`src/rtl/perif_uart_tx.sv`:
```
// Memory-mapped 8N1 UART transmitter with a TX FIFO, status and baud divisor.
// Stores queue bytes, loads return status/divisor on a combinational read path.
module perif_uart_tx #(
    parameter int FIFO_DEPTH  = 8,
    parameter int DIV_WIDTH   = 16,
    parameter int DEFAULT_DIV = 16
) (
    input  logic        clock,
    input  logic        reset,
    input  logic        perif_sel,
    input  logic [31:0] mem_address,
    input  logic        mem_write_en,
    input  logic        mem_read,
    input  logic [63:0] wdata,
    output logic [63:0] rdata,
    output logic        rdata_oe,
    output logic        tx_out,
    output logic        irq_empty
);
    localparam int PW = $clog2(FIFO_DEPTH);
    localparam int CW = PW + 1;

    typedef enum logic [1:0] {IDLE, START, DATA, STOP} state_t;

    state_t                state;
    logic [7:0]            fifo_mem [FIFO_DEPTH];
    logic [PW-1:0]         wr_ptr;
    logic [PW-1:0]         rd_ptr;
    logic [CW-1:0]         count;
    logic                  ovf;
    logic [DIV_WIDTH-1:0]  baud_div;
    logic [DIV_WIDTH-1:0]  cur_div;
    logic [DIV_WIDTH-1:0]  timer;
    logic [2:0]            bit_idx;
    logic [7:0]            shift;

    logic [1:0]  offset;
    logic        wr_en;
    logic        push_req;
    logic        push_ok;
    logic        pop;
    logic        empty;
    logic        full;
    logic        busy;
    logic        bit_done;
    logic [7:0]  head;
    logic [31:0] count32;
    logic [3:0]  cnt4;
    logic [63:0] status;
    logic        unused_bits;

    assign offset   = mem_address[4:3];
    assign wr_en    = perif_sel & mem_write_en;
    assign push_req = wr_en & (offset == 2'd0);
    assign empty    = (count == '0);
    assign full     = (count == CW'(FIFO_DEPTH));
    assign busy     = (state != IDLE);
    assign bit_done = (timer == cur_div - DIV_WIDTH'(1));
    assign pop      = ~empty & ((state == IDLE) | ((state == STOP) & bit_done));
    // A full FIFO still accepts a push when the FSM frees a slot on that edge.
    assign push_ok  = push_req & (~full | pop);
    assign head     = fifo_mem[rd_ptr];
    assign irq_empty = empty & (state == IDLE);
    assign unused_bits = ^{mem_address, wdata};

    assign count32 = 32'(count);
    assign cnt4    = (count32 > 32'd15) ? 4'hF : count32[3:0];
    assign status  = {56'b0, cnt4, ovf, busy, empty, full};

    assign rdata_oe = perif_sel & mem_read & ~mem_write_en;

    always_comb begin
        rdata = '0;
        if (rdata_oe) begin
            unique case (offset)
                2'd1:    rdata = status;
                2'd2:    rdata = 64'(baud_div);
                default: rdata = '0;
            endcase
        end
    end

    always_ff @(posedge clock) begin
        if (push_ok) begin
            fifo_mem[wr_ptr] <= wdata[7:0];
        end
    end

    always_ff @(posedge clock or negedge reset) begin
        if (!reset) begin
            wr_ptr <= '0;
            rd_ptr <= '0;
            count  <= '0;
            ovf    <= 1'b0;
        end else begin
            if (push_ok) wr_ptr <= wr_ptr + PW'(1);
            if (pop)     rd_ptr <= rd_ptr + PW'(1);
            if (push_ok & ~pop)      count <= count + CW'(1);
            else if (~push_ok & pop) count <= count - CW'(1);
            if (push_req & ~push_ok) begin
                ovf <= 1'b1;
            end else if (wr_en & (offset == 2'd1) & wdata[3]) begin
                ovf <= 1'b0;
            end
        end
    end

    always_ff @(posedge clock or negedge reset) begin
        if (!reset) begin
            baud_div <= DIV_WIDTH'(DEFAULT_DIV);
        end else if (wr_en & (offset == 2'd2)) begin
            baud_div <= (wdata[DIV_WIDTH-1:0] == '0) ? DIV_WIDTH'(1)
                                                     : wdata[DIV_WIDTH-1:0];
        end
    end

    // cur_div latches the divisor per bit so a mid-frame write waits for a boundary.
    always_ff @(posedge clock or negedge reset) begin
        if (!reset) begin
            state   <= IDLE;
            tx_out  <= 1'b1;
            timer   <= '0;
            cur_div <= DIV_WIDTH'(DEFAULT_DIV);
            bit_idx <= '0;
            shift   <= '0;
        end else begin
            unique case (state)
                IDLE: begin
                    tx_out <= 1'b1;
                    if (pop) begin
                        shift   <= head;
                        timer   <= '0;
                        cur_div <= baud_div;
                        state   <= START;
                        tx_out  <= 1'b0;
                    end
                end
                START: begin
                    if (bit_done) begin
                        timer   <= '0;
                        cur_div <= baud_div;
                        bit_idx <= '0;
                        state   <= DATA;
                        tx_out  <= shift[0];
                    end else begin
                        timer <= timer + DIV_WIDTH'(1);
                    end
                end
                DATA: begin
                    if (bit_done) begin
                        timer   <= '0;
                        cur_div <= baud_div;
                        if (bit_idx == 3'd7) begin
                            state  <= STOP;
                            tx_out <= 1'b1;
                        end else begin
                            shift   <= shift >> 1;
                            tx_out  <= shift[1];
                            bit_idx <= bit_idx + 3'd1;
                        end
                    end else begin
                        timer <= timer + DIV_WIDTH'(1);
                    end
                end
                STOP: begin
                    if (bit_done) begin
                        timer   <= '0;
                        cur_div <= baud_div;
                        if (pop) begin
                            shift  <= head;
                            state  <= START;
                            tx_out <= 1'b0;
                        end else begin
                            state  <= IDLE;
                            tx_out <= 1'b1;
                        end
                    end else begin
                        timer <= timer + DIV_WIDTH'(1);
                    end
                end
                default: state <= IDLE;
            endcase
        end
    end
endmodule

```
`config.mk`:
```
export PLATFORM = ihp-sg13g2
export DESIGN_NAME = perif_uart_tx
export DESIGN_NICKNAME = d
export VERILOG_FILES = /design/src/rtl/perif_uart_tx.sv
export SDC_FILE = /design/constraint.sdc
export NUM_CORES = 1
export LEC_CHECK = 0
export BUFFER_PORTS_ARGS = -buffer_cell sg13g2_buf_2
export CORE_MARGIN = 35
export CORE_UTILIZATION = 30
export DETAILED_ROUTE_END_ITERATION = 10
export PLACE_DENSITY = 0.54
export SLEW_MARGIN = 25
export SYNTH_ARGS = -nofsm -noshare
export SYNTH_HDL_FRONTEND = slang
export SYNTH_SLANG_ARGS = --single-unit
export TNS_END_PERCENT = 100
```
`constraint.sdc`:
```
create_clock -name clock -period 5.44 [get_ports clock]
set_clock_uncertainty 0.1 [all_clocks]
set_input_delay 0.544 -clock clock [delete_from_list [all_inputs] [get_ports clock]]
set_output_delay 0.544 -clock clock [all_outputs]
set_load 0.02 [all_outputs]
```
After elaboration in Yosys (flattened, before gate mapping)
Memory sizes are Yosys's and may differ from the RTL's. Cells that the tools add are included.

Register bits: 73. Memory bits (writable): 64. Bits of input ports: 101. Output and inout bits: 67. Word-level logic and storage cells: 109. Memories kept: 1.

Memory list: fifo_mem (words 8, bits a word 8, rd ports 1, clocked after Yosys merged registers in 0, write ports 1, RTL line 26) `logic [7:0] fifo_mem [FIFO_DEPTH];`.

Add/subtract/negate cells: 7. $lt $le $gt $ge: 1. Eq/ne operators: 15. Multiplexer cells: 38. Bitwise operators: 21. Reductions and logical operators: 15.

Operators by type and width (number): 16-bit one-hot mux with 2 select lines (3); 16-bit two-way mux (5); 64-bit two-way mux (1); 8-bit two-way mux (4); 8-bit one-hot mux with 3 select lines (1); 16-bit by 1-bit adder with 16-bit output, second input constant (1); 16-bit equality test (1); 16-bit logical NOT (1); 16-bit by 1-bit subtractor with 16-bit output, second input constant (1); 1-bit AND (14); 4-bit two-way mux (3); 2-bit != test, second input constant (6); 1-bit two-way mux (10); 2-bit two-way mux (5); 3-bit by 1-bit adder with 3-bit output, second input constant (3); 3-bit two-way mux (3); 2-bit one-hot mux with 4 select lines (1); 4-bit AND reduction (2); 2-bit nonzero test (4); 2-bit equality test, second input constant (3); 3-bit one-hot mux with 2 select lines (1); 1-bit inverter (5); 5-bit AND reduction (1); 4-bit by 1-bit adder with 4-bit output, second input constant (1); other kinds (14) (17).

Depth between registers and ports, before layout
Gate-level depths: netlist of run 1.

Depth in word-level cells: 11. Gate-level depth with buffers: 12. Gate-level depth less buffers: 8.

Worst setup path before layout of run 1
No wires, ideal clock.

Path kind: reg2reg. From: register cur_div[1]. To: memory fifo_mem[0][0]. Library setup time: 0.118 ns. Data arrival time: 1.701 ns. Data required time: 5.222 ns. Slack: 3.521 ns. Stages on the path, launching flop included: 13. Buffers on the path: 4. Period minus slack after synthesis: 1.919 ns. Cell sequence: dfrbpq_1 -> buf_8 -> or3_1 -> nor4_1 -> mux2_1 -> a21o_1 -> nor4_2 -> buf_8 -> a21o_2 -> buf_8 -> nand4_1 -> buf_4 -> mux2_1.

Cells in the longest elaborated chain, start to end: 9.

Ends and longest elaborated chain: from (decl) (RTL line 32) `logic [DIV_WIDTH-1:0] cur_div;`; from (signal assigned) (RTL line 123) `cur_div <= DIV_WIDTH'(DEFAULT_DIV);`; from (signal assigned) (RTL line 133) `cur_div <= baud_div;`; from (signal assigned) (RTL line 141) `cur_div <= baud_div;`; 16-bit by 1-bit subtractor with 16-bit output (RTL line 58) `assign bit_done = (timer == cur_div - DIV_WIDTH'(1));`; 16-bit equality test (RTL line 58); 1-bit AND (RTL line 59) `assign pop = ~empty & ((state == IDLE) | ((state == STOP) & bit_done));`; 1-bit OR (RTL line 59); 1-bit AND (RTL line 59); 1-bit OR (RTL line 61) `assign push_ok = push_req & (~full | pop);`; 1-bit AND (RTL line 61); 1-bit two-way mux (RTL line 84) `if (push_ok) begin`; 1-bit two-way mux (implied by the code) (RTL line 85) `fifo_mem[wr_ptr] <= wdata[7:0];`; to (decl) (RTL line 26).

Every way passes these cells.

Final worst setup path of run 1
From: register cur_div[9]. To: memory fifo_mem[0][3].

Same word-level chain as after synthesis.

==> results.txt, run 1 <==
----------------------------------------------------
[Status]
  Run status ... finished with violations
  Violations in the final reports ... fanout limit

[Setup path]
  Kind of start point of the critical path ... register
  Critical path buffers and inverters ... 0
  Worst reg-to-reg path cell count ... 8
  CP endpoint kind ... register
  Worst R2R End ... fifo_mem[0][3]
  Data arrival time of the critical path ... 2.96 ns
  Top Family by Delay on Critical Path ... simple AND/OR/NAND/NOR gates
  Highest-delay cell along the critical path ... nand4_1
  Cell with the most instances on the worst path ... nand4_1
  Stage delay of the slowest cell on the critical path ... 0.76 ns
  Launch point of the worst reg-to-reg path ... cur_div[9]
  Crit Path Category ... reg -> reg
  Data required time of the worst path ... 5.58 ns
  Worst R2R Setup Slack ... 2.62 ns
  Startpoint of the most critical setup path ... cur_div[9]
  CP max FO ... 8
  Crit-path cells ... nor4_1 > nand4_1 > xnor2_1 > or3_1 > nor4_2 > a21o_2 > nand4_1 > mux2_1

[Finish]
  Commonest non-fill, non-tap cell in the layout ... dfrbpq_1
  Share of final-layout standard cells stronger than drive strength 1 ... 12.4%
  Post-route core utilization ... 35.9%
  Final Net Count ... 915
  Filler Cells Inserted ... 2671
  Total area of multi-input combinational cells ... 0.00553 sq mm
  Cell area after layout ... 0.0154 sq mm
  # diodes ... 0
  Finished Layout Cells ... 821
  Sequential cell area in the final layout ... 0.00671 sq mm
  Area added between synthesis and finish ... 16.2%
  Top library cells by usage in the layout, fill and taps aside ... dfrbpq_1, mux2_1, tiehi, tielo, buf_1

[CTS]
  Deepest clock path buffer count ... 3
  Total number of clock tree sinks ... 137
  Latest clock arrival within the worst-skew pair ... 0.37 ns
  CTS tree ... done
  Clock root cell ... buf_8
  Number of buffers inserted during clock tree synthesis ... 49
  # resized after CTS ... 0
  H-tree depth ... 5
  Post-CTS repair timing setup buffer count ... 0
  Clock Pin Slew Worst Setup and Hold Paths ... 0.03 ns
  Hold-fix buffers, CTS ... 0

[Detailed routing]
  Number of vias after detailed routing ... 4897
  Vias per cell ... 5.96
  Number of DRC violations after detailed routing ... 0
  Top sig layer ... Metal4
  Routed wire length on Metal3 ... 12.2 mm
  Detail Route Antenna Nets ... 0
  Metal4 Wirelength ... 227 um
  Average wire per cell in the routed design ... 31.5 um
  WL Metal2 ... 13.5 mm
  Total iterations of the first detailed-routing run ... 4
  Wire length after detailed routing ... 25.9 mm
  Initial detailed-routing violation count ... 179

[Timing]
  Setup slack of the critical path after layout ... 2.62 ns
  Total negative slack for setup checks ... 0 ns
  Normalized max-slew margin ... 63.2%
  Final period util ... 51.8%
  Final critical delay including setup and external delays ... 2.82 ns
  Final Hold Fails ... 0
  Number of max-fanout violations in the final report ... 1
  Final setup violating endpoints ... 0
  Final Max Tran Viols ... 0
  RSZ-0062 raised after global routing ... no
  Actual slew at the worst max-slew pin ... 0.923 ns
  Max Fclk ... 355 MHz
  Worst hold slack ... 0.208 ns

[Global routing]
  Global-route usage over all layers ... 4.37%
  Via count of the first global-routing pass ... 5244
  Antenna violations before repair ... 0
  First-pass GRT wire length ... 38.3 mm
  Gr ovfl total ... 0
  Largest net degree at the start of global routing ... 17

[Job]
  Count of max-cap constraint violations ... 0

[Power and ir drop]
  Switching power as a share of total power ... 22.0%
  Switching Power ... 0.894 mW
  Overall power after layout ... 4.05 mW
  Cell Pwr Density ... 263 mW/mm^2
  Worst vdd ir ... 0.00263 V
  Share of total power in sequential cells ... 50.6%
  Leakage power summed over all cells ... 1810 nW
  Internal power ... 3.16 mW
  Logic gate share of total power ... 18.8%
  Clock network power share ... 30.7%

[Placed design]
  Final estimated routing congestion in global placement ... 0.510
  Placed Cells ... 763
  Placed Area ... 0.0139 sq mm
  Number of buffer cells added on primary ports ... 41
  Minimum setup slack after placement ... 2.55 ns
  Post-DP HPWL ... 19.9 mm

[Synthesis]
  Number of instances in the synthesized netlist ... 671
  Post-Synthesis Cell Area ... 0.0133 sq mm
  Sequential fraction of the synthesis area ... 50.6%
  Synthesized flop and latch total ... 137
  Number of distinct library cell variants in the gate-level netlist after synthesis ... 37
  Predominant post-synthesis flop cell ... dfrbpq_1
  Syn. warnings ... 1
  Average footprint of a synthesized cell ... 19.8 sq um

[Min path]
  Hold Path Class ... reg -> reg
  Number of cells on the worst hold path ... 2
  Min-delay src ... bit_idx[1]
  Hold Path End ... bit_idx[1]

[Floorplan]
  Number of tap instances ... 0
  Placeable core area ... 0.0429 sq mm
  Num rows ... 54
  Horizontal die dimension ... 280 um
  Top Ports ... 168
  Vertical die dimension ... 280 um
  DIE AREA ... 0.0786 sq mm
  Starting utilization of the core area ... 30.9%

----------------------------------------------------
==> routing by layer <==
layer / up-vias / track usage [%]
Metal1: 2607 / -
Metal2: 2244 / 10.1
Metal3: 46 / 7.61
Metal4: 0 / 0
Metal5: - / 0
==> worst max path at each step <==
stage / endpoint / cells past startpoint / slack (ns)
2_1_floorplan: fifo_mem[0][0] / 12 / 3.52
3_3_place_gp: fifo_mem[0][6] / 8 / 2.49
5_1_grt: fifo_mem[0][3] / 8 / 2.29
3_5_place_dp: fifo_mem[0][3] / 8 / 2.55
4_1_cts: fifo_mem[0][3] / 8 / 2.51
6_report: fifo_mem[0][3] / 8 / 2.62
==> worst reg2reg max path, stage by stage (launching register included) <==
cell      delay (ns)
dfrbpq_1        0.21
nor4_1          0.37
nand4_1         0.23
xnor2_1         0.13
or3_1           0.16
nor4_2          0.24
a21o_2          0.22
nand4_1         0.76
mux2_1          0.28
==> power by group through the flow <==
stage | sequential, mW | combinational [mW] | clock [mW]
after floorplan | 1.96 | 0.691 | 0
after global placement | 2.06 | 0.746 | 0
after detailed placement | 2.06 | 0.755 | 0
after CTS | 2.06 | 0.761 | 1.25
after global routing | 2.09 | 0.838 | 1.30
final | 2.05 | 0.762 | 1.24
==> cells in the mapped netlist, types with 10 or more instances <==
cell type    n  share of area, %
nor2_1      41               2.2
and2_1      20               1.4
mux4_1      16               4.6
nand3_1     16               1.1
nand4_1     10              0.82
inv_1       21              0.86
dfrbpq_1   137                51
xnor2_1     21               2.3
buf_4       10               1.1
mux2_1     111                15
nor3_1      11              0.75
a22oi_1     12              0.98
nand2b_1    10              0.68
nor2b_1     14              0.96
xor2_1      13               1.4
nand2_1     23               1.3
nor4_1      12              0.98
buf_1       84               4.6
a21oi_1     28               1.9
==> cell families (layout without fill, tap and decap cells) <==
logic type	after synthesis	in the layout	share of synthesized area [%]
compound gates	61	61	4.84
xor+xnor	34	34	3.72
buf+inv	124	164	7.60
flops	137	137	50.6
mux	127	127	19.8
other cells	2	112	0.109
simple gates	186	186	13.4
==> sequential cells by signal, summed over array words and instances (netlist names), 3 cells and up <==
name / count
baud_div: 16
bit_idx: 3
count: 4
cur_div: 16
fifo_mem: 64
rd_ptr: 3
shift: 8
timer: 16
wr_ptr: 3
==> area by class of cell <==
cell class | instances | share of cell area (%)
clock buffers | 49 | 9.76
clock inverters | 9 | 0.318
inverters | 21 | 0.741
multi-input cells | 408 | 35.9
flip-flops and latches | 137 | 43.5
tie cells | 112 | 5.27
repair buffers | 85 | 4.48
Note: power is estimated with default switching activity, not from simulation.
==> run 2: changes to the inputs <==
==> constraint.sdc (replaced) <==
create_clock -name clock -period 2.6 [get_ports clock]
set_clock_uncertainty 0.1 [all_clocks]
set_input_delay 0.26 -clock clock [delete_from_list [all_inputs] [get_ports clock]]
set_output_delay 0.26 -clock clock [all_outputs]
set_load 0.02 [all_outputs]
==> results.txt, run 2 (synthesis results as in run 1) <==
----------------------------------------------------
[Setup path]
  Kind of start point of the critical path ... register
  CP endpoint kind ... register
  Data arrival time of the critical path ... 2.48 ns
  Crit Path Category ... reg -> reg
  Data required time of the worst path ... 2.74 ns
  CP max FO ... 8

[Power and ir drop]
  Cell Pwr Density ... 539 mW/mm^2
  Leakage power summed over all cells ... 1800 nW
  Worst vdd ir ... 0.00966 V
  Overall power after layout ... 8.49 mW

[CTS]
  CTS tree ... done
  Number of buffers inserted during clock tree synthesis ... 49
  Total number of clock tree sinks ... 137
  H-tree depth ... 5
  Latest clock arrival within the worst-skew pair ... 0.37 ns
  Deepest clock path buffer count ... 3
  Clock root cell ... buf_8
  Clock Pin Slew Worst Setup and Hold Paths ... 0.02 ns
  Post-CTS repair timing setup buffer count ... 0

[Floorplan]
  Starting utilization of the core area ... 30.9%
  Top Ports ... 168
  Num rows ... 54
  DIE AREA ... 0.0786 sq mm
  Horizontal die dimension ... 280 um
  Placeable core area ... 0.0429 sq mm
  Vertical die dimension ... 280 um
  Number of tap instances ... 0

[Timing]
  Final Hold Fails ... 0
  RSZ-0062 raised after global routing ... no
  Max Fclk ... 428 MHz
  Normalized max-slew margin ... 78.8%
  Final period util ... 89.9%
  Actual slew at the worst max-slew pin ... 0.531 ns
  Total negative slack for setup checks ... 0 ns
  Final critical delay including setup and external delays ... 2.34 ns
  Final setup violating endpoints ... 0
  Final Max Tran Viols ... 0
  Number of max-fanout violations in the final report ... 1

[Job]
  Count of max-cap constraint violations ... 0

[Placed design]
  Placed Cells ... 775
  Post-DP HPWL ... 19.9 mm
  Number of buffer cells added on primary ports ... 41
  Placed Area ... 0.0140 sq mm
  Final estimated routing congestion in global placement ... 0.511

[Finish]
  Area added between synthesis and finish ... 18.6%
  Cell area after layout ... 0.0157 sq mm
  Commonest non-fill, non-tap cell in the layout ... dfrbpq_1
  Largest reg by FF count ... fifo_mem
  Finished Layout Cells ... 843
  Final Net Count ... 937
  Share of final-layout standard cells stronger than drive strength 1 ... 13.5%
  # diodes ... 0
  Largest register FFs ... 64
  Top library cells by usage in the layout, fill and taps aside ... dfrbpq_1, mux2_1, tiehi, tielo, buf_2

[Global routing]
  Global-route usage over all layers ... 4.30%
  First-pass GRT wire length ... 37.9 mm
  Gr ovfl total ... 0
  Largest net degree at the start of global routing ... 17
  Via count of the first global-routing pass ... 5286
  Antenna violations before repair ... 0

[Detailed routing]
  Total iterations of the first detailed-routing run ... 4
  Detail Route Antenna Nets ... 0
  Routed wire length on Metal3 ... 12.1 mm
  Metal4 Wirelength ... 105 um
  Vias per cell ... 5.79
  Wire length after detailed routing ... 25.6 mm
  Number of vias after detailed routing ... 4877
  Initial detailed-routing violation count ... 126
  WL Metal2 ... 13.4 mm
  Average wire per cell in the routed design ... 30.4 um
  Number of DRC violations after detailed routing ... 0

[Min path]
  Hold Path Class ... in -> async

[Status]
  Run status ... finished with violations
  Violations in the final reports ... fanout limit

----------------------------------------------------
==> run 2: cell types whose count changed in the layout (fill, tap and decap cells not counted), sizes merged <==
cell / previous run / this run
dlygate4sd3: 0 / 10
buf: 134 / 146
==> run 2: worst max-delay path, stage by stage (launching register included) <==
cell,delay [ns]
dfrbpq_1,0.23
or3_1,0.21
nor4_1,0.25
mux2_1,0.22
a21o_1,0.14
nor4_2,0.23
buf_1,0.21
nand4_1,0.14
nand3_1,0.25
mux2_1,0.22
==> run 2: stage by stage <==
step / hold WS (ns) / utilization, % / setup WS, ns
2_1_floorplan: 0.168 / - / 0.681
3_3_place_gp: 0.174 / 32.7 / 0.284
3_5_place_dp: 0.180 / 32.7 / 0.310
4_1_cts: 0.00539 / 36.7 / 0.263
5_1_grt: 0.00426 / 36.7 / 0.0901
6_report: 0.0176 / 36.7 / 0.264
==> run 2: cell type report <==
type / count / area (sq um)
Inverter: 21 / 114
Clock buffer: 49 / 1500
Tie cell: 112 / 813
Multi-Input combinational cell: 408 / 5530
Timing Repair Buffer: 107 / 1010
Sequential cell: 137 / 6710
Fill cell: 2647 / 27200
Clock inverter: 9 / 49.0
==> run 2: layer usage <==
layer	part of all wire, %	global-route usage [%]
Metal4	0.41	0
Metal5	0	0
Metal3	47	7.56
Metal2	52	9.84
==> run 2: what timing repair did <==
item                                    in CTS  in global routing
hold buffers                                10                  0
resized for setup                            0                  0
endpoints found under the setup margin       0                  0
hold endpoints to repair                    10                  0
==> run 2: report_power, final <==
group          switching [mW]  total [mW]  internal (mW)
Combinational           0.683        1.60          0.917
Clock                   0.760        2.59           1.83
Sequential              0.416        4.30           3.88
==> run 2: final timing paths <==
| path | from | endpoint | slack [ns] | cells past startpoint |
|---|---|---|---|---|
| max in group asynchronous | reset | rd_ptr[2] | 1.66 | 4 |
| worst min register to register | rd_ptr[2] | rd_ptr[2] | 0.19 | 1 |
| worst max register to register | cur_div[0] | shift[2] | 0.26 | 9 |
| worst min-delay path | reset | timer[6] | 0.02 | 1 |
| min in group clock | wdata[1] | baud_div[1] | 0.02 | 2 |
| worst max-delay path | cur_div[0] | shift[2] | 0.26 | 9 |
==> run 3: changes to the inputs <==
--- a/config.mk
+++ b/config.mk
@@ -10,6 +10,7 @@
 export CORE_UTILIZATION = 30
 export DETAILED_ROUTE_END_ITERATION = 10
 export PLACE_DENSITY = 0.54
+export REMOVE_ABC_BUFFERS = 1
 export SLEW_MARGIN = 25
 export SYNTH_ARGS = -nofsm -noshare
 export SYNTH_HDL_FRONTEND = slang
==> results.txt, run 3 (synthesis results as in run 1) <==
----------------------------------------------------
[Setup path]
  Crit Path Category ... reg -> reg
  CP endpoint kind ... register
  Data required time of the worst path ... 2.75 ns
  CP max FO ... 8
  Data arrival time of the critical path ... 2.41 ns
  Kind of start point of the critical path ... register

[Global routing]
  First-pass GRT wire length ... 38.9 mm
  Via count of the first global-routing pass ... 5301
  Antenna violations before repair ... 0
  Largest net degree at the start of global routing ... 17
  Gr ovfl total ... 0
  Global-route usage over all layers ... 4.46%

[Timing]
  Final Max Tran Viols ... 0
  Number of max-fanout violations in the final report ... 1
  Actual slew at the worst max-slew pin ... 0.509 ns
  Total negative slack for setup checks ... 0 ns
  Final setup violating endpoints ... 0
  Final Hold Fails ... 0
  Max Fclk ... 442 MHz
  Normalized max-slew margin ... 79.7%
  Final critical delay including setup and external delays ... 2.26 ns
  Final period util ... 87.0%
  RSZ-0062 raised after global routing ... no

[CTS]
  CTS tree ... done
  Total number of clock tree sinks ... 137
  Clock root cell ... buf_8
  H-tree depth ... 5
  Clock Pin Slew Worst Setup and Hold Paths ... 0.02 ns
  Latest clock arrival within the worst-skew pair ... 0.37 ns
  Deepest clock path buffer count ... 3
  Number of buffers inserted during clock tree synthesis ... 49

[Job]
  Count of max-cap constraint violations ... 0

[Finish]
  Final Net Count ... 944
  Largest register FFs ... 64
  Top library cells by usage in the layout, fill and taps aside ... dfrbpq_1, mux2_1, tiehi, buf_2
  Commonest non-fill, non-tap cell in the layout ... dfrbpq_1
  # diodes ... 0
  Largest reg by FF count ... fifo_mem
  Area added between synthesis and finish ... 19.2%
  Share of final-layout standard cells stronger than drive strength 1 ... 13.8%

[Min path]
  Hold Path Class ... in -> reg

[Power and ir drop]
  Leakage power summed over all cells ... 1790 nW
  Cell Pwr Density ... 538 mW/mm^2
  Worst vdd ir ... 0.00705 V
  Overall power after layout ... 8.51 mW

[Placed design]
  Final estimated routing congestion in global placement ... 0.504
  Post-DP HPWL ... 20.4 mm
  Number of buffer cells added on primary ports ... 41

[Floorplan]
  Number of tap instances ... 0
  Num rows ... 54
  Placeable core area ... 0.0429 sq mm
  Vertical die dimension ... 280 um
  Starting utilization of the core area ... 30.9%
  Top Ports ... 168
  Horizontal die dimension ... 280 um
  DIE AREA ... 0.0786 sq mm

[Detailed routing]
  Number of DRC violations after detailed routing ... 0
  Total iterations of the first detailed-routing run ... 4
  Vias per cell ... 5.73
  Average wire per cell in the routed design ... 30.8 um
  Initial detailed-routing violation count ... 159
  Number of vias after detailed routing ... 4870
  Detail Route Antenna Nets ... 0
  Wire length after detailed routing ... 26.2 mm

[Status]
  Violations in the final reports ... fanout limit
  Run status ... finished with violations

----------------------------------------------------
==> run 3: cell types whose count changed in the layout (fill, tap and decap cells not counted), sizes merged <==
cell / before / now
dlygate4sd3: 10 / 11
buf: 146 / 152
==> run 3: power breakdown <==
group	switching [mW]	total, mW	internal, mW
clock network	0.778	2.61	1.83
registers	0.390	4.27	3.88
logic	0.705	1.64	0.930
total	1.87	8.51	6.64
==> run 3: repair_timing <==
action	4_1_cts	5_1_grt
endpoints found under the hold margin	9	2
resized for setup	0	1
hold buffers	9	2
setup buffers	0	0
endpoints found under the setup margin	0	16
==> run 3: metrics by stage <==
step                      instance area [sq um]  cells  hold slack, ns  setup WS [ns]  utilization [%]
after floorplan                           13200    678           0.168          0.350                -
after CTS                                 15800    848         0.00209          0.218             36.8
after global routing                      15800    850         0.00234         0.0636             36.9
after global placement                    14100    781           0.191          0.207             32.8
after detailed placement                  14100    781           0.195          0.246             32.8
final                                     15800    850          0.0123          0.337             36.9
==> run 3: final cells by class <==
| class | count | area, sq um |
|---|---|---|
| repair buffers | 114 | 1090 |
| inverters | 21 | 114 |
| flip-flops and latches | 137 | 6710 |
| clock inverters | 9 | 49.0 |
| fillers | 2684 | 27100 |
| clock buffers | 49 | 1500 |
| tie cells | 112 | 813 |
| multi-input cells | 408 | 5540 |
==> run 3: worst paths after layout <==
| kind | cells after the start | slack (ns) | from | endpoint |
|---|---|---|---|---|
| max reg2reg | 9 | 0.34 | cur_div[10] | shift[1] |
| max | 9 | 0.34 | cur_div[10] | shift[1] |
| min reg2reg | 2 | 0.20 | ovf | ovf |
| min | 2 | 0.01 | wdata[4] | fifo_mem[0][4] |
| max in group asynchronous | 4 | 1.68 | reset | baud_div[5] |
| min in group asynchronous | 1 | 0.05 | reset | baud_div[14] |
==> run 3: per-layer routing <==
| metal | wire length [um] | part of all wire, % | track usage (%) | up-vias |
|---|---|---|---|---|
| Metal1 | - | - | - | 2663 |
| Metal2 | 14000 | 54 | 10.6 | 2179 |
| Metal3 | 12000 | 46 | 7.50 | 28 |
| Metal4 | 153 | 0.58 | 0.0493 | 0 |
| Metal5 | 0 | 0 | 0 | - |
==> run 3: critical path, cell delays in order, from the launching register on <==
cell	delay, ns
dfrbpq_1	0.21
nor4_1	0.29
nand4_1	0.20
xnor2_1	0.13
or3_1	0.16
nor4_2	0.27
buf_2	0.20
nand4_1	0.12
nand3_1	0.24
mux2_1	0.22
